[config.mk]
export PLATFORM = asap7
export DESIGN_NAME = uart_tx_arbiter
export DESIGN_NICKNAME = d
export VERILOG_FILES = /design/src/rtl/uart_tx_arbiter.sv
export SDC_FILE = /design/constraint.sdc
export NUM_CORES = 1
export LEC_CHECK = 0
export BUFFER_PORTS_ARGS = -buffer_cell BUFx2_ASAP7_75t_R
export CAP_MARGIN = 30
export CORE_UTILIZATION = 55
export CORNER = BC
export CTS_CLUSTER_DIAMETER = 40
export CTS_CLUSTER_SIZE = 8
export DETAILED_ROUTE_END_ITERATION = 8
export PLACE_DENSITY = 0.79
export SETUP_SLACK_MARGIN = 10.0
export SYNTH_ARGS = -nofsm -noshare
export SYNTH_HDL_FRONTEND = slang
export SYNTH_SLANG_ARGS = --single-unit
[constraint.sdc]
# times in ps, capacitances in fF
create_clock -name Clk -period 299 [get_ports Clk]
set_input_delay 59.8 -clock Clk [delete_from_list [all_inputs] [get_ports Clk]]
set_output_delay 59.8 -clock Clk [all_outputs]
set_load 2 [all_outputs]
[src/rtl/uart_tx_arbiter.sv]
// uart_tx_arbiter: round-robin owner of one shared UART byte transmitter, granted a whole packet at a time.
// Bytes are paced by a one-cycle tx_start and the transmitter's tx_active flag; stalled owners time out.
module uart_tx_arbiter #(
  parameter int N_REQ          = 2,
  parameter int TIMEOUT_CYCLES = 1024
) (
  input  logic               Clk,
  input  logic               Rst_n,
  input  logic [N_REQ-1:0]   req,
  input  logic [N_REQ-1:0]   byte_valid,
  input  logic [8*N_REQ-1:0] byte_data,
  input  logic [N_REQ-1:0]   byte_last,
  output logic [N_REQ-1:0]   byte_ready,
  output logic [N_REQ-1:0]   grant,
  output logic [7:0]         tx_byte,
  output logic               tx_start,
  input  logic               tx_active,
  output logic               busy,
  output logic               pkt_done,
  output logic               pkt_timeout
);
  localparam int IW = $clog2(N_REQ);
  localparam int CW = $clog2(TIMEOUT_CYCLES);

  typedef enum logic [2:0] {IDLE, LOAD, WAIT_ACT, WAIT_DONE, RELEASE} state_t;

  state_t           state_q, state_d;
  logic [N_REQ-1:0] grant_q, grant_d;
  logic [IW-1:0]    own_q, own_d;
  logic [IW-1:0]    ptr_q, ptr_d;
  logic [IW-1:0]    win, cand;
  logic             win_ok;
  logic [CW-1:0]    cnt_q, cnt_d;
  logic [7:0]       tx_byte_q, tx_byte_d;
  logic             last_q, last_d;
  logic             start_q, start_d;
  logic             busy_q, busy_d;
  logic             done_q, done_d;
  logic             tmo_q, tmo_d;
  logic             in_load;

  // The nearest requester at or after ptr wins; scanning from the far end lets the nearest overwrite.
  always_comb begin
    win    = ptr_q;
    win_ok = 1'b0;
    cand   = '0;
    for (int k = N_REQ - 1; k >= 0; k--) begin
      cand = (int'(ptr_q) + k >= N_REQ) ? IW'(int'(ptr_q) + k - N_REQ) : IW'(int'(ptr_q) + k);
      if (req[cand]) begin
        win    = cand;
        win_ok = 1'b1;
      end
    end
  end

  assign in_load    = (state_q == LOAD);
  assign byte_ready = in_load ? (byte_valid & grant_q) : '0;

  always_comb begin
    state_d   = state_q;
    grant_d   = grant_q;
    own_d     = own_q;
    ptr_d     = ptr_q;
    cnt_d     = cnt_q;
    tx_byte_d = tx_byte_q;
    last_d    = last_q;
    start_d   = 1'b0;
    done_d    = 1'b0;
    tmo_d     = 1'b0;
    case (state_q)
      IDLE: begin
        if (win_ok) begin
          grant_d = N_REQ'(1) << win;
          own_d   = win;
          cnt_d   = '0;
          last_d  = 1'b0;
          state_d = LOAD;
        end
      end
      LOAD: begin
        if (byte_valid[own_q]) begin
          tx_byte_d = byte_data[8*own_q +: 8];
          last_d    = byte_last[own_q];
          start_d   = 1'b1;
          state_d   = WAIT_ACT;
        end else begin
          cnt_d   = cnt_q + 1'b1;
          state_d = (cnt_d == CW'(TIMEOUT_CYCLES - 1)) ? RELEASE : LOAD;
        end
      end
      WAIT_ACT:  state_d = tx_active ? WAIT_DONE : WAIT_ACT;
      WAIT_DONE: begin
        if (!tx_active) begin
          cnt_d   = last_q ? cnt_q : '0;
          state_d = last_q ? RELEASE : LOAD;
        end
      end
      RELEASE: begin
        // last_q is cleared at grant, so a release without a last byte can only be a timeout.
        grant_d = '0;
        ptr_d   = (own_q == IW'(N_REQ - 1)) ? '0 : own_q + 1'b1;
        done_d  = last_q;
        tmo_d   = !last_q;
        last_d  = 1'b0;
        state_d = IDLE;
      end
      default: state_d = IDLE;
    endcase
    busy_d = (state_d != IDLE);
  end

  always_ff @(posedge Clk) begin
    if (!Rst_n) begin
      state_q   <= IDLE;
      grant_q   <= '0;
      own_q     <= '0;
      ptr_q     <= '0;
      cnt_q     <= '0;
      tx_byte_q <= '0;
      last_q    <= 1'b0;
      start_q   <= 1'b0;
      busy_q    <= 1'b0;
      done_q    <= 1'b0;
      tmo_q     <= 1'b0;
    end else begin
      state_q   <= state_d;
      grant_q   <= grant_d;
      own_q     <= own_d;
      ptr_q     <= ptr_d;
      cnt_q     <= cnt_d;
      tx_byte_q <= tx_byte_d;
      last_q    <= last_d;
      start_q   <= start_d;
      busy_q    <= busy_d;
      done_q    <= done_d;
      tmo_q     <= tmo_d;
    end
  end

  assign grant       = grant_q;
  assign tx_byte     = tx_byte_q;
  assign tx_start    = start_q;
  assign busy        = busy_q;
  assign pkt_done    = done_q;
  assign pkt_timeout = tmo_q;
endmodule

==> metrics.txt, run 1 <==
synth-to-layout area growth=16.2%; row cnt=24; maximum frequency from static timing analysis=3.90 GHz; area of combinational cells with multiple inputs=13.5 um2; post-DR wirelength/cell=1.60 um; terminus of the critical flop-to-flop path=cnt_q[0]$_SDFFE_PN0P_; number of iterations in the first detailed-routing pass=2; cell count after synthesis=201; CTS clock-pin slew for the worst setup and hold paths=21 ps; Avg Synthesized Cell Area=approximately 0.12 um2; Syn Nets=226; wire length of the first global-routing pass=768 um; headroom to the max-slew limit=76.9%; largest stage delay on the critical path=53 ps; hold path startpoint=last_q$_SDFFE_PN0P_; H-tree levels=2; run status=complete, no violations; die boundary width=8.69 um; count of hold buffers inserted by post-cts repair=0; crit end category=output port; clock tree from TritonCTS=done; transition time of the tightest slew-check pin=74.0 ps; die area=75.5 um2; share of post-route cells with drive strength above 1=42.4%; residual DRC count=0; overflow left after global routing=0; endpoint required time on the critical path=approximately 240 ps; Netlist Area Pre-Place=24.6 um2; detailed router's first-iteration violation count=45; library cell contributing the largest single delay on the critical path=DFFHQNx1_ASAP7_75t_R; half-perimeter wire length after detailed placement=340 um; Die Span Y=a little under 9 um; Hold Path Stages=1; count of buffers inserted at the top-level ports=40; number of synthesized register bits=30; core area=43.0 um2; post-route setup TNS=0 ps; total detailed-routing wirelength=458 um; post-detailed-route via-to-cell ratio=6.53; CP Launch Type=register; post-synthesis cell type count=34; worst-case register-to-register setup slack=between 70 and 80 ps; share of synthesized registers carrying an async set or reset=0%; maximum clock path buffer count=2; type of the worst min-delay path=register to register; most prevalent standard cell on the critical path=AND3x1_ASAP7_75t_R; wire length the detailed router placed on M2=179 um; maximum number of pins on one net before global-route repair=31; combined flip-flop and latch cell area=~8.7 um2; # diodes=0; global router's overall resource usage=7.88%; path depth of the worst reg2reg path=6; final setup slack of the worst path=42.6 ps; setup bufs post-CTS=0; CP cell instances=INVx1 -> AND3x1 -> AND3x1 -> BUFx2; most common library cell in the layout ignoring fill and taps=BUFx2_ASAP7_75t_R; Pleak=17.7 nW; final critical delay including setup and external delays=256 ps; sinks on the clock net=30; number of fillers in the final layout=~230; Maximum Capacitance Violations=0; Antenna Violating Nets Remaining=0; Worst Path Max Fanout=10; power per standard cell area=14100 nW/um2; M4 wire length=slightly below 50 um; final setup violation count=0; number of global-route vias before repair=1797; final hold vios=0; number of primary I/O pins=41; Top Layer Used=M5; clk root buf=BUFx2_ASAP7_75t_R; register area share after synthesis=between 30% and 40%; Worst R2R Start=own_q$_SDFFE_PN0P_; count of instances resized after the clock tree is built=0; placement-stage worst setup slack=68.5 ps; critical path data arrival time=197 ps; final weighted congestion in routability-driven placement=0.509; most used cells in the layout excluding fill and tap cells=BUFx2_ASAP7_75t_R, DFFHQNx1_ASAP7_75t_R, INVx1_ASAP7_75t_R; type of the setup path with the least slack=register to output port; starting density of the core=57.1%; Total Nets Final=262; Main synth FF type=DFFHQNx1_ASAP7_75t_R; Num CTS Buffers=5; Yosys warnings=1; capture endpoint of the worst hold path=pkt_timeout$_SDFF_PN0_; Worst-Skew Late Latency=37 ps; M3 Wirelength=206 um; Worst Clk Skew=about 2.7 ps; unrepaired setup endpoints after global routing=false; via count of the routed design=1869; Worst IR Drop VDD=3970 uV; share of the clock period used by the worst path=between 80% and 90%; max-slew violation count=0
[where the power goes]
part	internal, W	leakage, nW	switching (W)	total (W)
clock network	0.0000571	0.576	0.0000526	0.000110
logic	0.0000551	12.2	0.0000607	0.000116
registers	0.000168	4.91	0.00000890	0.000177
total	0.000280	17.7	0.000122	0.000402
[synthesized netlist by cell type (2+ instances only)]
cell / instances / area share, %
DFFHQNx1_ASAP7_75t_R: 30 / 36
NOR2x1_ASAP7_75t_R: 6 / 2.1
AOI21x1_ASAP7_75t_R: 9 / 4.3
AND2x2_ASAP7_75t_R: 16 / 5.7
AO21x1_ASAP7_75t_R: 15 / 5.3
INVx1_ASAP7_75t_R: 27 / 4.8
AND3x1_ASAP7_75t_R: 13 / 4.6
OAI21x1_ASAP7_75t_R: 2 / 0.95
BUFx8_ASAP7_75t_R: 2 / 1.4
OR3x1_ASAP7_75t_R: 16 / 5.7
OA21x2_ASAP7_75t_R: 14 / 5.8
BUFx2_ASAP7_75t_R: 7 / 2.1
OA211x2_ASAP7_75t_R: 13 / 6.2
NOR3x1_ASAP7_75t_R: 4 / 2.6
OR4x2_ASAP7_75t_R: 2 / 0.95
OR5x1_ASAP7_75t_R: 2 / 0.95
NAND2x1_ASAP7_75t_R: 6 / 2.1
[registers in the layout, summed over array words and instances, names as in the netlist]
register	flops
cnt_q	10
tx_byte	8
state_q	3
grant	2
busy	1
last_q	1
own_q	1
pkt_done	1
pkt_timeout	1
ptr_q	1
tx_start	1
[cells by family after synthesis]
kind of cell	Yosys count	synth area share [%]
simple gates	73	28.7
compound gates	58	25.5
buf+inv	39	9.72
flops	30	35.6
fa+ha+maj	1	0.533
[per-layer routing]
metal  GRT usage, %  up-vias
M1                -      767
M2             16.8      970
M3             14.7      107
M4             3.89       25
M5             3.28        0
M6                0        0
M7                0        -
[final cells by class]
cell class / count / area share, %
inverter: 27 / 4.13
tap: 48 / 4.90
clock buffer: 8 / 2.76
multi-input combinational: 132 / 47.1
sequential: 30 / 30.6
timing repair buffer: 41 / 10.5
[metrics by stage]
step	cell area (um2)	hold WS (ps)	power, W	util (%)	cells
after floorplan	24.6	41.9	0.000281	-	201
after global placement	27.8	43.9	0.000298	64.6	278
after global routing	28.6	45.8	0.000414	66.4	286
final	28.6	44.1	0.000402	66.4	286
after CTS	28.6	43.9	0.000404	66.4	286
after detailed placement	27.8	43.5	0.000299	64.6	278
[critical path, delay by kind of cell (launching register included)]
kind	cells	cell delay, ps
buffers and inverters	2	35
AND/OR/NAND/NOR	2	71
flip-flops	1	53
[how the worst max path moves through the flow]
stage          depth (start not counted)                    end                   from  slack, ps
3_3_place_gp                           6  cnt_q[0]$_SDFFE_PN0P_     own_q$_SDFFE_PN0P_         74
6_report                               4          byte_ready[0]  state_q[0]$_SDFF_PN0_         43
2_1_floorplan                          7  cnt_q[0]$_SDFFE_PN0P_          byte_valid[0]        102
5_1_grt                                4          byte_ready[1]  state_q[0]$_SDFF_PN0_         34
3_5_place_dp                           6  cnt_q[0]$_SDFFE_PN0P_     own_q$_SDFFE_PN0P_         69
4_1_cts                                4          byte_ready[0]  state_q[0]$_SDFF_PN0_         42
Power figures use the tool's default switching activity.
==> run 2, diff against run 1 <==
ABC_AREA = 1   (was unset)
CORE_ASPECT_RATIO = 1.5   (was unset)
GPL_TIMING_DRIVEN = 0   (was unset)
==> run 2 against run 1 <==
Net effect: worst setup slack improved by 21 ps; cell area rose by 5.5%; wire length shrank 5.7%; critical endpoint unchanged; highest routed layer unchanged.
==> metrics.txt, run 2 <==
worst-case register-to-register setup slack=79 ps (+8 ps); Largest register FFs=10 (unchanged); unrepaired setup endpoints after global routing=false; Hold Path Stages=3 (+2); register area share after synthesis=35.0% (-0.56 points); Main synth FF type=DFFHQNx1_ASAP7_75t_R; total detailed-routing wirelength=432 um (-5.7%); count of buffers inserted at the top-level ports=40 (unchanged); Total Nets Final=282 (+7.6%); Maximum Capacitance Violations=0 (unchanged); Worst Clk Skew=2.40 ps (-0.250 ps); cell accounting for the most synthesized area=DFFHQNx1_ASAP7_75t_R; placed instance area=29.7 um2 (+6.7%); final critical delay including setup and external delays=236 ps (-20.8 ps); crit end category=output port; share of post-route cells with drive strength above 1=43.0% (+0.53 points); share of synthesized registers carrying an async set or reset=0% (unchanged); post-detailed-route via-to-cell ratio=5.56 (-15%); synth-to-layout area growth=20.6%; run status=complete, no violations; clock tree from TritonCTS=done; overflow left after global routing=0 (unchanged); Worst Path Max Fanout=9 (-1); capture endpoint of the worst hold path=cnt_q[9]$_SDFFE_PN0P_; number of fillers in the final layout=266 (+15%); hold path startpoint=cnt_q[9]$_SDFFE_PN0P_; clk root buf=BUFx2_ASAP7_75t_R; post-DR wirelength/cell=1.37 um (-15%); half-perimeter wire length after detailed placement=349 um (+2.8%); cell with the most instances after synthesis=INVx1_ASAP7_75t_R; # diodes=0 (unchanged); Yosys warnings=1 (unchanged); type of the setup path with the least slack=register to output port; Antenna Violating Nets Remaining=0 (unchanged); transition time of the tightest slew-check pin=81.0 ps (+7.00 ps); Num CTS Buffers=5 (unchanged); post-route setup TNS=0 ps (unchanged); final hold vios=0 (unchanged); final weighted congestion in routability-driven placement=0.508 (about the same); via count of the routed design=1756 (-6.0%); Die Span Y=10.3 um (+18%); Worst R2R Start=state_q[0]$_SDFF_PN0_; starting density of the core=56.6% (-0.58 points); power per standard cell area=13000 nW/um2 (-7.9%); max-slew violation count=0 (unchanged); most used cells in the layout excluding fill and tap cells=BUFx2_ASAP7_75t_R, INVx1_ASAP7_75t_R, DFFHQNx1_ASAP7_75t_R; share of the clock period used by the worst path=78.8% (-6.9 points); count of instances resized after the clock tree is built=0 (unchanged); sinks on the clock net=30 (unchanged); maximum frequency from static timing analysis=4.24 GHz (+8.8%); final setup violation count=0 (unchanged); post-synthesis cell type count=24 (-29%); setup bufs post-CTS=0 (unchanged); wire length of the first global-routing pass=747 um (-2.7%); Pleak=18.3 nW (+3.5%); dominant cells by area after synthesis=DFFHQNx1_ASAP7_75t_R, OA21x2_ASAP7_75t_R, INVx1_ASAP7_75t_R; core area=44.2 um2 (+2.6%); Worst-Skew Late Latency=36 ps (about the same); number of iterations in the first detailed-routing pass=2 (unchanged); Netlist Area Pre-Place=25.0 um2 (+1.6%); number of global-route vias before repair=1785 (-0.67%); Avg Synthesized Cell Area=0.119 um2 (-2.8%); path depth of the worst reg2reg path=9 (+3); die area=76.9 um2 (+2.0%); summed area of non-filler cells in the final layout=30.1 um2 (+5.5%); terminus of the critical flop-to-flop path=cnt_q[5]$_SDFFE_PN0P_; most common library cell in the layout ignoring fill and taps=BUFx2_ASAP7_75t_R; Worst IR Drop VDD=4600 uV (+16%); number of synthesized register bits=30 (unchanged); type of the worst min-delay path=register to register; detailed router's first-iteration violation count=22 (-51%); endpoint required time on the critical path=239 ps (about the same); row cnt=30 (+25%); global router's overall resource usage=7.57% (-0.31 points); critical path data arrival time=176 ps (-21 ps); CP Launch Type=register; residual DRC count=0 (unchanged); Syn Nets=235 (+4.0%); H-tree levels=2 (unchanged); leading post-synthesis cells by instance count=INVx1_ASAP7_75t_R, DFFHQNx1_ASAP7_75t_R, OA21x2_ASAP7_75t_R; top register by number of flip-flops=cnt_q; maximum clock path buffer count=2 (unchanged); headroom to the max-slew limit=74.7% (-2.2 points); number of primary I/O pins=41 (unchanged); CTS clock-pin slew for the worst setup and hold paths=20 ps (about the same); maximum number of pins on one net before global-route repair=11 (-65%); area share of the largest cell type after synthesis=35.0% (-0.56 points); count of hold buffers inserted by post-cts repair=0 (unchanged); die boundary width=7.50 um (-14%); cell count after synthesis=210 (+4.5%)
[run 2: logic make-up (layout without fill, tap and decap cells)]
group | Yosys count | after routing | synth area share, %
and+or+nand+nor | 68 | 68 | 26.4
AOI/OAI and AO/OA | 63 | 63 | 26.5
buffers and inverters | 44 | 90 | 9.04
DFF | 30 | 30 | 35.0
xor gates and xnor gates | 4 | 4 | 2.57
adders and majority gates | 1 | 1 | 0.525
[run 2: worst max-delay path, cell delays in order (launching register included)]
cell	delay [ps]
DFFHQNx1_ASAP7_75t_R	51
INVx4_ASAP7_75t_R	13
AND3x2_ASAP7_75t_R	23
BUFx6f_ASAP7_75t_R	16
AND3x1_ASAP7_75t_R	19
BUFx2_ASAP7_75t_R	15
[run 2: cell type report]
type / instances / area, um2 / share of cell area, %
plain buffers: 7 / 0.598 / 1.98
flip-flops and latches: 30 / 8.75 / 29.0
repair buffers: 40 / 2.92 / 9.68
inverters: 37 / 1.66 / 5.52
well taps: 60 / 1.75 / 5.81
multi-input cells: 136 / 14.0 / 46.4
clock buffers: 6 / 0.481 / 1.60
[run 2: routing by layer]
metal  vias to the layer above  track usage, %  wire length, um
M1                         766               -                -
M2                         901            14.4              161
M3                          66            16.2              222
M4                          23            2.31               24
M5                           0            3.73               24
M6                           0               0                0
M7                           -               0                0
[run 2: worst max-delay path by stage]
stage                       endpoint  slack [ps]  depth (start not counted)                  start
2_1_floorplan  cnt_q[5]$_SDFFE_PN0P_          92                          9  state_q[0]$_SDFF_PN0_
3_3_place_gp   cnt_q[8]$_SDFFE_PN0P_          75                          9          byte_valid[0]
3_5_place_dp   cnt_q[8]$_SDFFE_PN0P_          74                          9          byte_valid[0]
4_1_cts                byte_ready[0]          62                          5  state_q[0]$_SDFF_PN0_
5_1_grt                byte_ready[0]          56                          5  state_q[0]$_SDFF_PN0_
6_report               byte_ready[0]          63                          5  state_q[0]$_SDFF_PN0_
[run 2: report_power, final]
group / switching [W] / internal (W)
Combinational: 0.0000701 / 0.0000605
Sequential: 0.00000956 / 0.000171
Clock: 0.0000489 / 0.0000306
Total: 0.000129 / 0.000262
[run 2: through the flow]
| step | hold slack (ps) | power, W | cells | setup slack, ps | util (%) |
|---|---|---|---|---|---|
| 2_1_floorplan | 46.1 | 0.000292 | 210 | 91.6 | - |
| 3_3_place_gp | 47.9 | 0.000317 | 310 | 74.6 | 67.1 |
| 3_5_place_dp | 48.4 | 0.000319 | 310 | 74.2 | 67.1 |
| 4_1_cts | 47.8 | 0.000394 | 316 | 62.3 | 68.2 |
| 5_1_grt | 46.3 | 0.000404 | 316 | 55.7 | 68.2 |
| 6_report | 48.4 | 0.000391 | 316 | 63.4 | 68.2 |
==> run 3, diff against run 2 <==
CORE_UTILIZATION = 50   (was 55)
PLACE_DENSITY = 0.76   (was 0.79)
clock period = 200 ps   (was 299 ps; I/O delays follow)
==> run 3 against run 2 <==
Net effect: combinational power is 73% higher; worst hold slack lost 22 ps; highest routed layer unchanged; register-to-register slack got worse by 62 ps; clock-buffer cell count rose by 1.
==> metrics.txt, run 3 (synthesis results as in run 2) <==
# placed instances=312 (+0.65%); CTS clock-pin slew for the worst setup and hold paths=24 ps (+4 ps); maximum clock path buffer count=2 (unchanged); post-DR wirelength/cell=1.38 um (+1.1%); final hold vios=0 (unchanged); area of combinational cells with multiple inputs=14.4 um2 (+2.8%); max-slew violation count=0 (unchanged); proportion of power drawn by flip-flops and latches=39.4% (-6.8 points); top register by number of flip-flops=cnt_q; Pleak=22.0 nW (+20%); overflow left after global routing=0 (unchanged); power per standard cell area=20700 nW/um2 (+60%); final critical delay including setup and external delays=192 ps; number of iterations in the first detailed-routing pass=2 (unchanged); crit end category=output port; Antenna Violating Nets Remaining=0 (unchanged); final setup violation count=0 (unchanged); CP cell instances=INVx4 -> AND3x4 -> AND3x1 -> BUFx3; largest stage delay on the critical path=50 ps (about the same); beginning of the critical path=state_q[0]$_SDFF_PN0_; number of global-route vias before repair=1891 (+5.9%); placed instance area=29.8 um2 (+0.44%); CP Launch Type=register; Worst-Skew Late Latency=37 ps (+2 ps); Post-Layout Cell Count=340 (+7.6%); share of post-route cells with drive strength above 1=50.7% (+7.8 points); Total Nets Final=302 (+7.1%); clock tree from TritonCTS=done; transition time of the tightest slew-check pin=83.2 ps (+2.23 ps); delay-heaviest family, CP=flip-flops; path depth of the worst reg2reg path=9 (unchanged); Worst Path Max Fanout=4 (-5); clk root buf=BUFx2_ASAP7_75t_R; Hold Path Stages=3 (unchanged); combined flip-flop and latch cell area=8.79 um2 (+0.50%); most common library cell in the layout ignoring fill and taps=BUFx2_ASAP7_75t_R; number of fillers in the final layout=273 (+2.6%); wire length of the first global-routing pass=798 um (+6.8%); type of the worst min-delay path=input pin to register; share of power burned in combinational logic=33.1% (-0.3 points); clock group share of total power=27.5% (+7.1 points); Num CTS Buffers=5 (unchanged); synth-to-layout area growth=31.9%; post-detailed-route via-to-cell ratio=5.55 (-0.18%); Net Switching=0.000211 W (+64%); post-layout utilization of the core=68.8% (+0.59 points); row cnt=31 (+3.3%); crit path buf inv count=2 (-1); final weighted congestion in routability-driven placement=0.522 (+2.7%); H-tree levels=2 (unchanged); die area=82.8 um2 (+7.7%); total detailed-routing wirelength=470 um (+8.8%); via count of the routed design=1886 (+7.4%); maximum frequency from static timing analysis=5.22 GHz; number of primary I/O pins=41 (unchanged); Die Span Y=10.7 um (+3.9%); final setup slack of the worst path=8.27 ps (-55.1 ps); count of hold buffers inserted by post-cts repair=0 (unchanged); global router's overall resource usage=7.59% (+0.022 points); capture endpoint of the worst hold path=tx_byte[0]$_SDFFE_PN0P_; die boundary width=7.77 um (+3.6%); maximum number of pins on one net before global-route repair=11 (unchanged); run status=complete, no violations; unrepaired setup endpoints after global routing=true; summed area of non-filler cells in the final layout=33.0 um2 (+9.4%); worst-case hold slack=26.9 ps (-21.5 ps); core area=47.9 um2 (+8.4%); placement-stage worst setup slack=-19.9 ps (-94.1 ps); share of the clock period used by the worst path=95.9%; Worst R2R Start=state_q[2]$_SDFF_PN0_; cell internal power dissipation=0.000471 W (+80%); type of the setup path with the least slack=register to output port; endpoint required time on the critical path=160 ps (-79 ps); switching share of power=30.9% (-2.0 points); headroom to the max-slew limit=74.0% (-0.70 points); Worst IR Drop VDD=10600 uV (+130%); worst-case register-to-register setup slack=17 ps (-62 ps); sinks on the clock net=30 (unchanged); terminus of the critical flop-to-flop path=cnt_q[5]$_SDFFE_PN0P_; starting density of the core=52.2% (-4.4 points); detailed router's first-iteration violation count=21 (-4.5%); Maximum Capacitance Violations=0 (unchanged); critical path data arrival time=152 ps (-24 ps); Largest register FFs=10 (unchanged); most used cells in the layout excluding fill and tap cells=BUFx2_ASAP7_75t_R, INVx1_ASAP7_75t_R, DFFHQNx1_ASAP7_75t_R; hold path startpoint=byte_data[8]; Worst Clk Skew=2.99 ps (+0.581 ps); library cell contributing the largest single delay on the critical path=DFFHQNx2_ASAP7_75t_R; count of buffers inserted at the top-level ports=40 (unchanged); residual DRC count=0 (unchanged); half-perimeter wire length after detailed placement=342 um (-2.1%); # diodes=0 (unchanged)
[run 3: per-layer routing]
metal	share of wire (%)	track usage, %	wire [um]	vias to the layer above
M4	6.0	2.50	28	24
M6	0	0	0	0
M7	0	0	0	-
M2	38	14.7	177	989
M5	4.0	2.88	19	0
M3	52	16.6	245	65
M1	-	-	-	808
[run 3: worst reg2reg max path: cells and delay by family, from the launching register on]
family,cells,stage delay [ps]
flip-flops,1,51
buffers and inverters,2,36
AO/OA/AOI/OAI,3,45
AND/OR/NAND/NOR,4,44
[run 3: power by group through the flow]
stage | logic [W] | clock network, W | registers, W
finish | 0.000226 | 0.000187 | 0.000268
CTS | 0.000229 | 0.000188 | 0.000268
detailed placement | 0.000196 | 0 | 0.000280
global route | 0.000237 | 0.000196 | 0.000270
global placement | 0.000196 | 0 | 0.000279
floorplan | 0.000158 | 0 | 0.000278
[run 3: worst max-delay path by stage]
stage | end | slack (ps) | cells past startpoint
5_1_grt | byte_ready[0] | 3 | 4
3_3_place_gp | cnt_q[5]$_SDFFE_PN0P_ | -20 | 9
4_1_cts | byte_ready[0] | 1 | 5
3_5_place_dp | cnt_q[7]$_SDFFE_PN0P_ | -20 | 9
2_1_floorplan | cnt_q[5]$_SDFFE_PN0P_ | -7 | 9
6_report | byte_ready[0] | 8 | 4
[run 3: through the flow]
stage	power [W]	setup TNS, ps
after floorplan	0.000436	-40.8
after global placement	0.000475	-162
after detailed placement	0.000476	-163
after CTS	0.000686	0
after global routing	0.000703	0
final	0.000682	0
[run 3: layout make-up]
| type | instances | share of cell area, % |
|---|---|---|
| Buffer | 6 | 1.55 |
| Clock buffer | 7 | 2.52 |
| Clock inverter | 1 | 0.221 |
| Inverter | 37 | 5.09 |
| Multi-Input combinational cell | 136 | 43.6 |
| Sequential cell | 30 | 26.7 |
| Tap cell | 62 | 5.48 |
| Timing Repair Buffer | 61 | 14.9 |
[run 3: timing repair]
action / in CTS / in global routing
endpoints found under the setup margin: 15 / 13
cloned: 1 / 0
setup buffers: 18 / 3
pin swaps: 4 / 5
resized for setup: 9 / 3
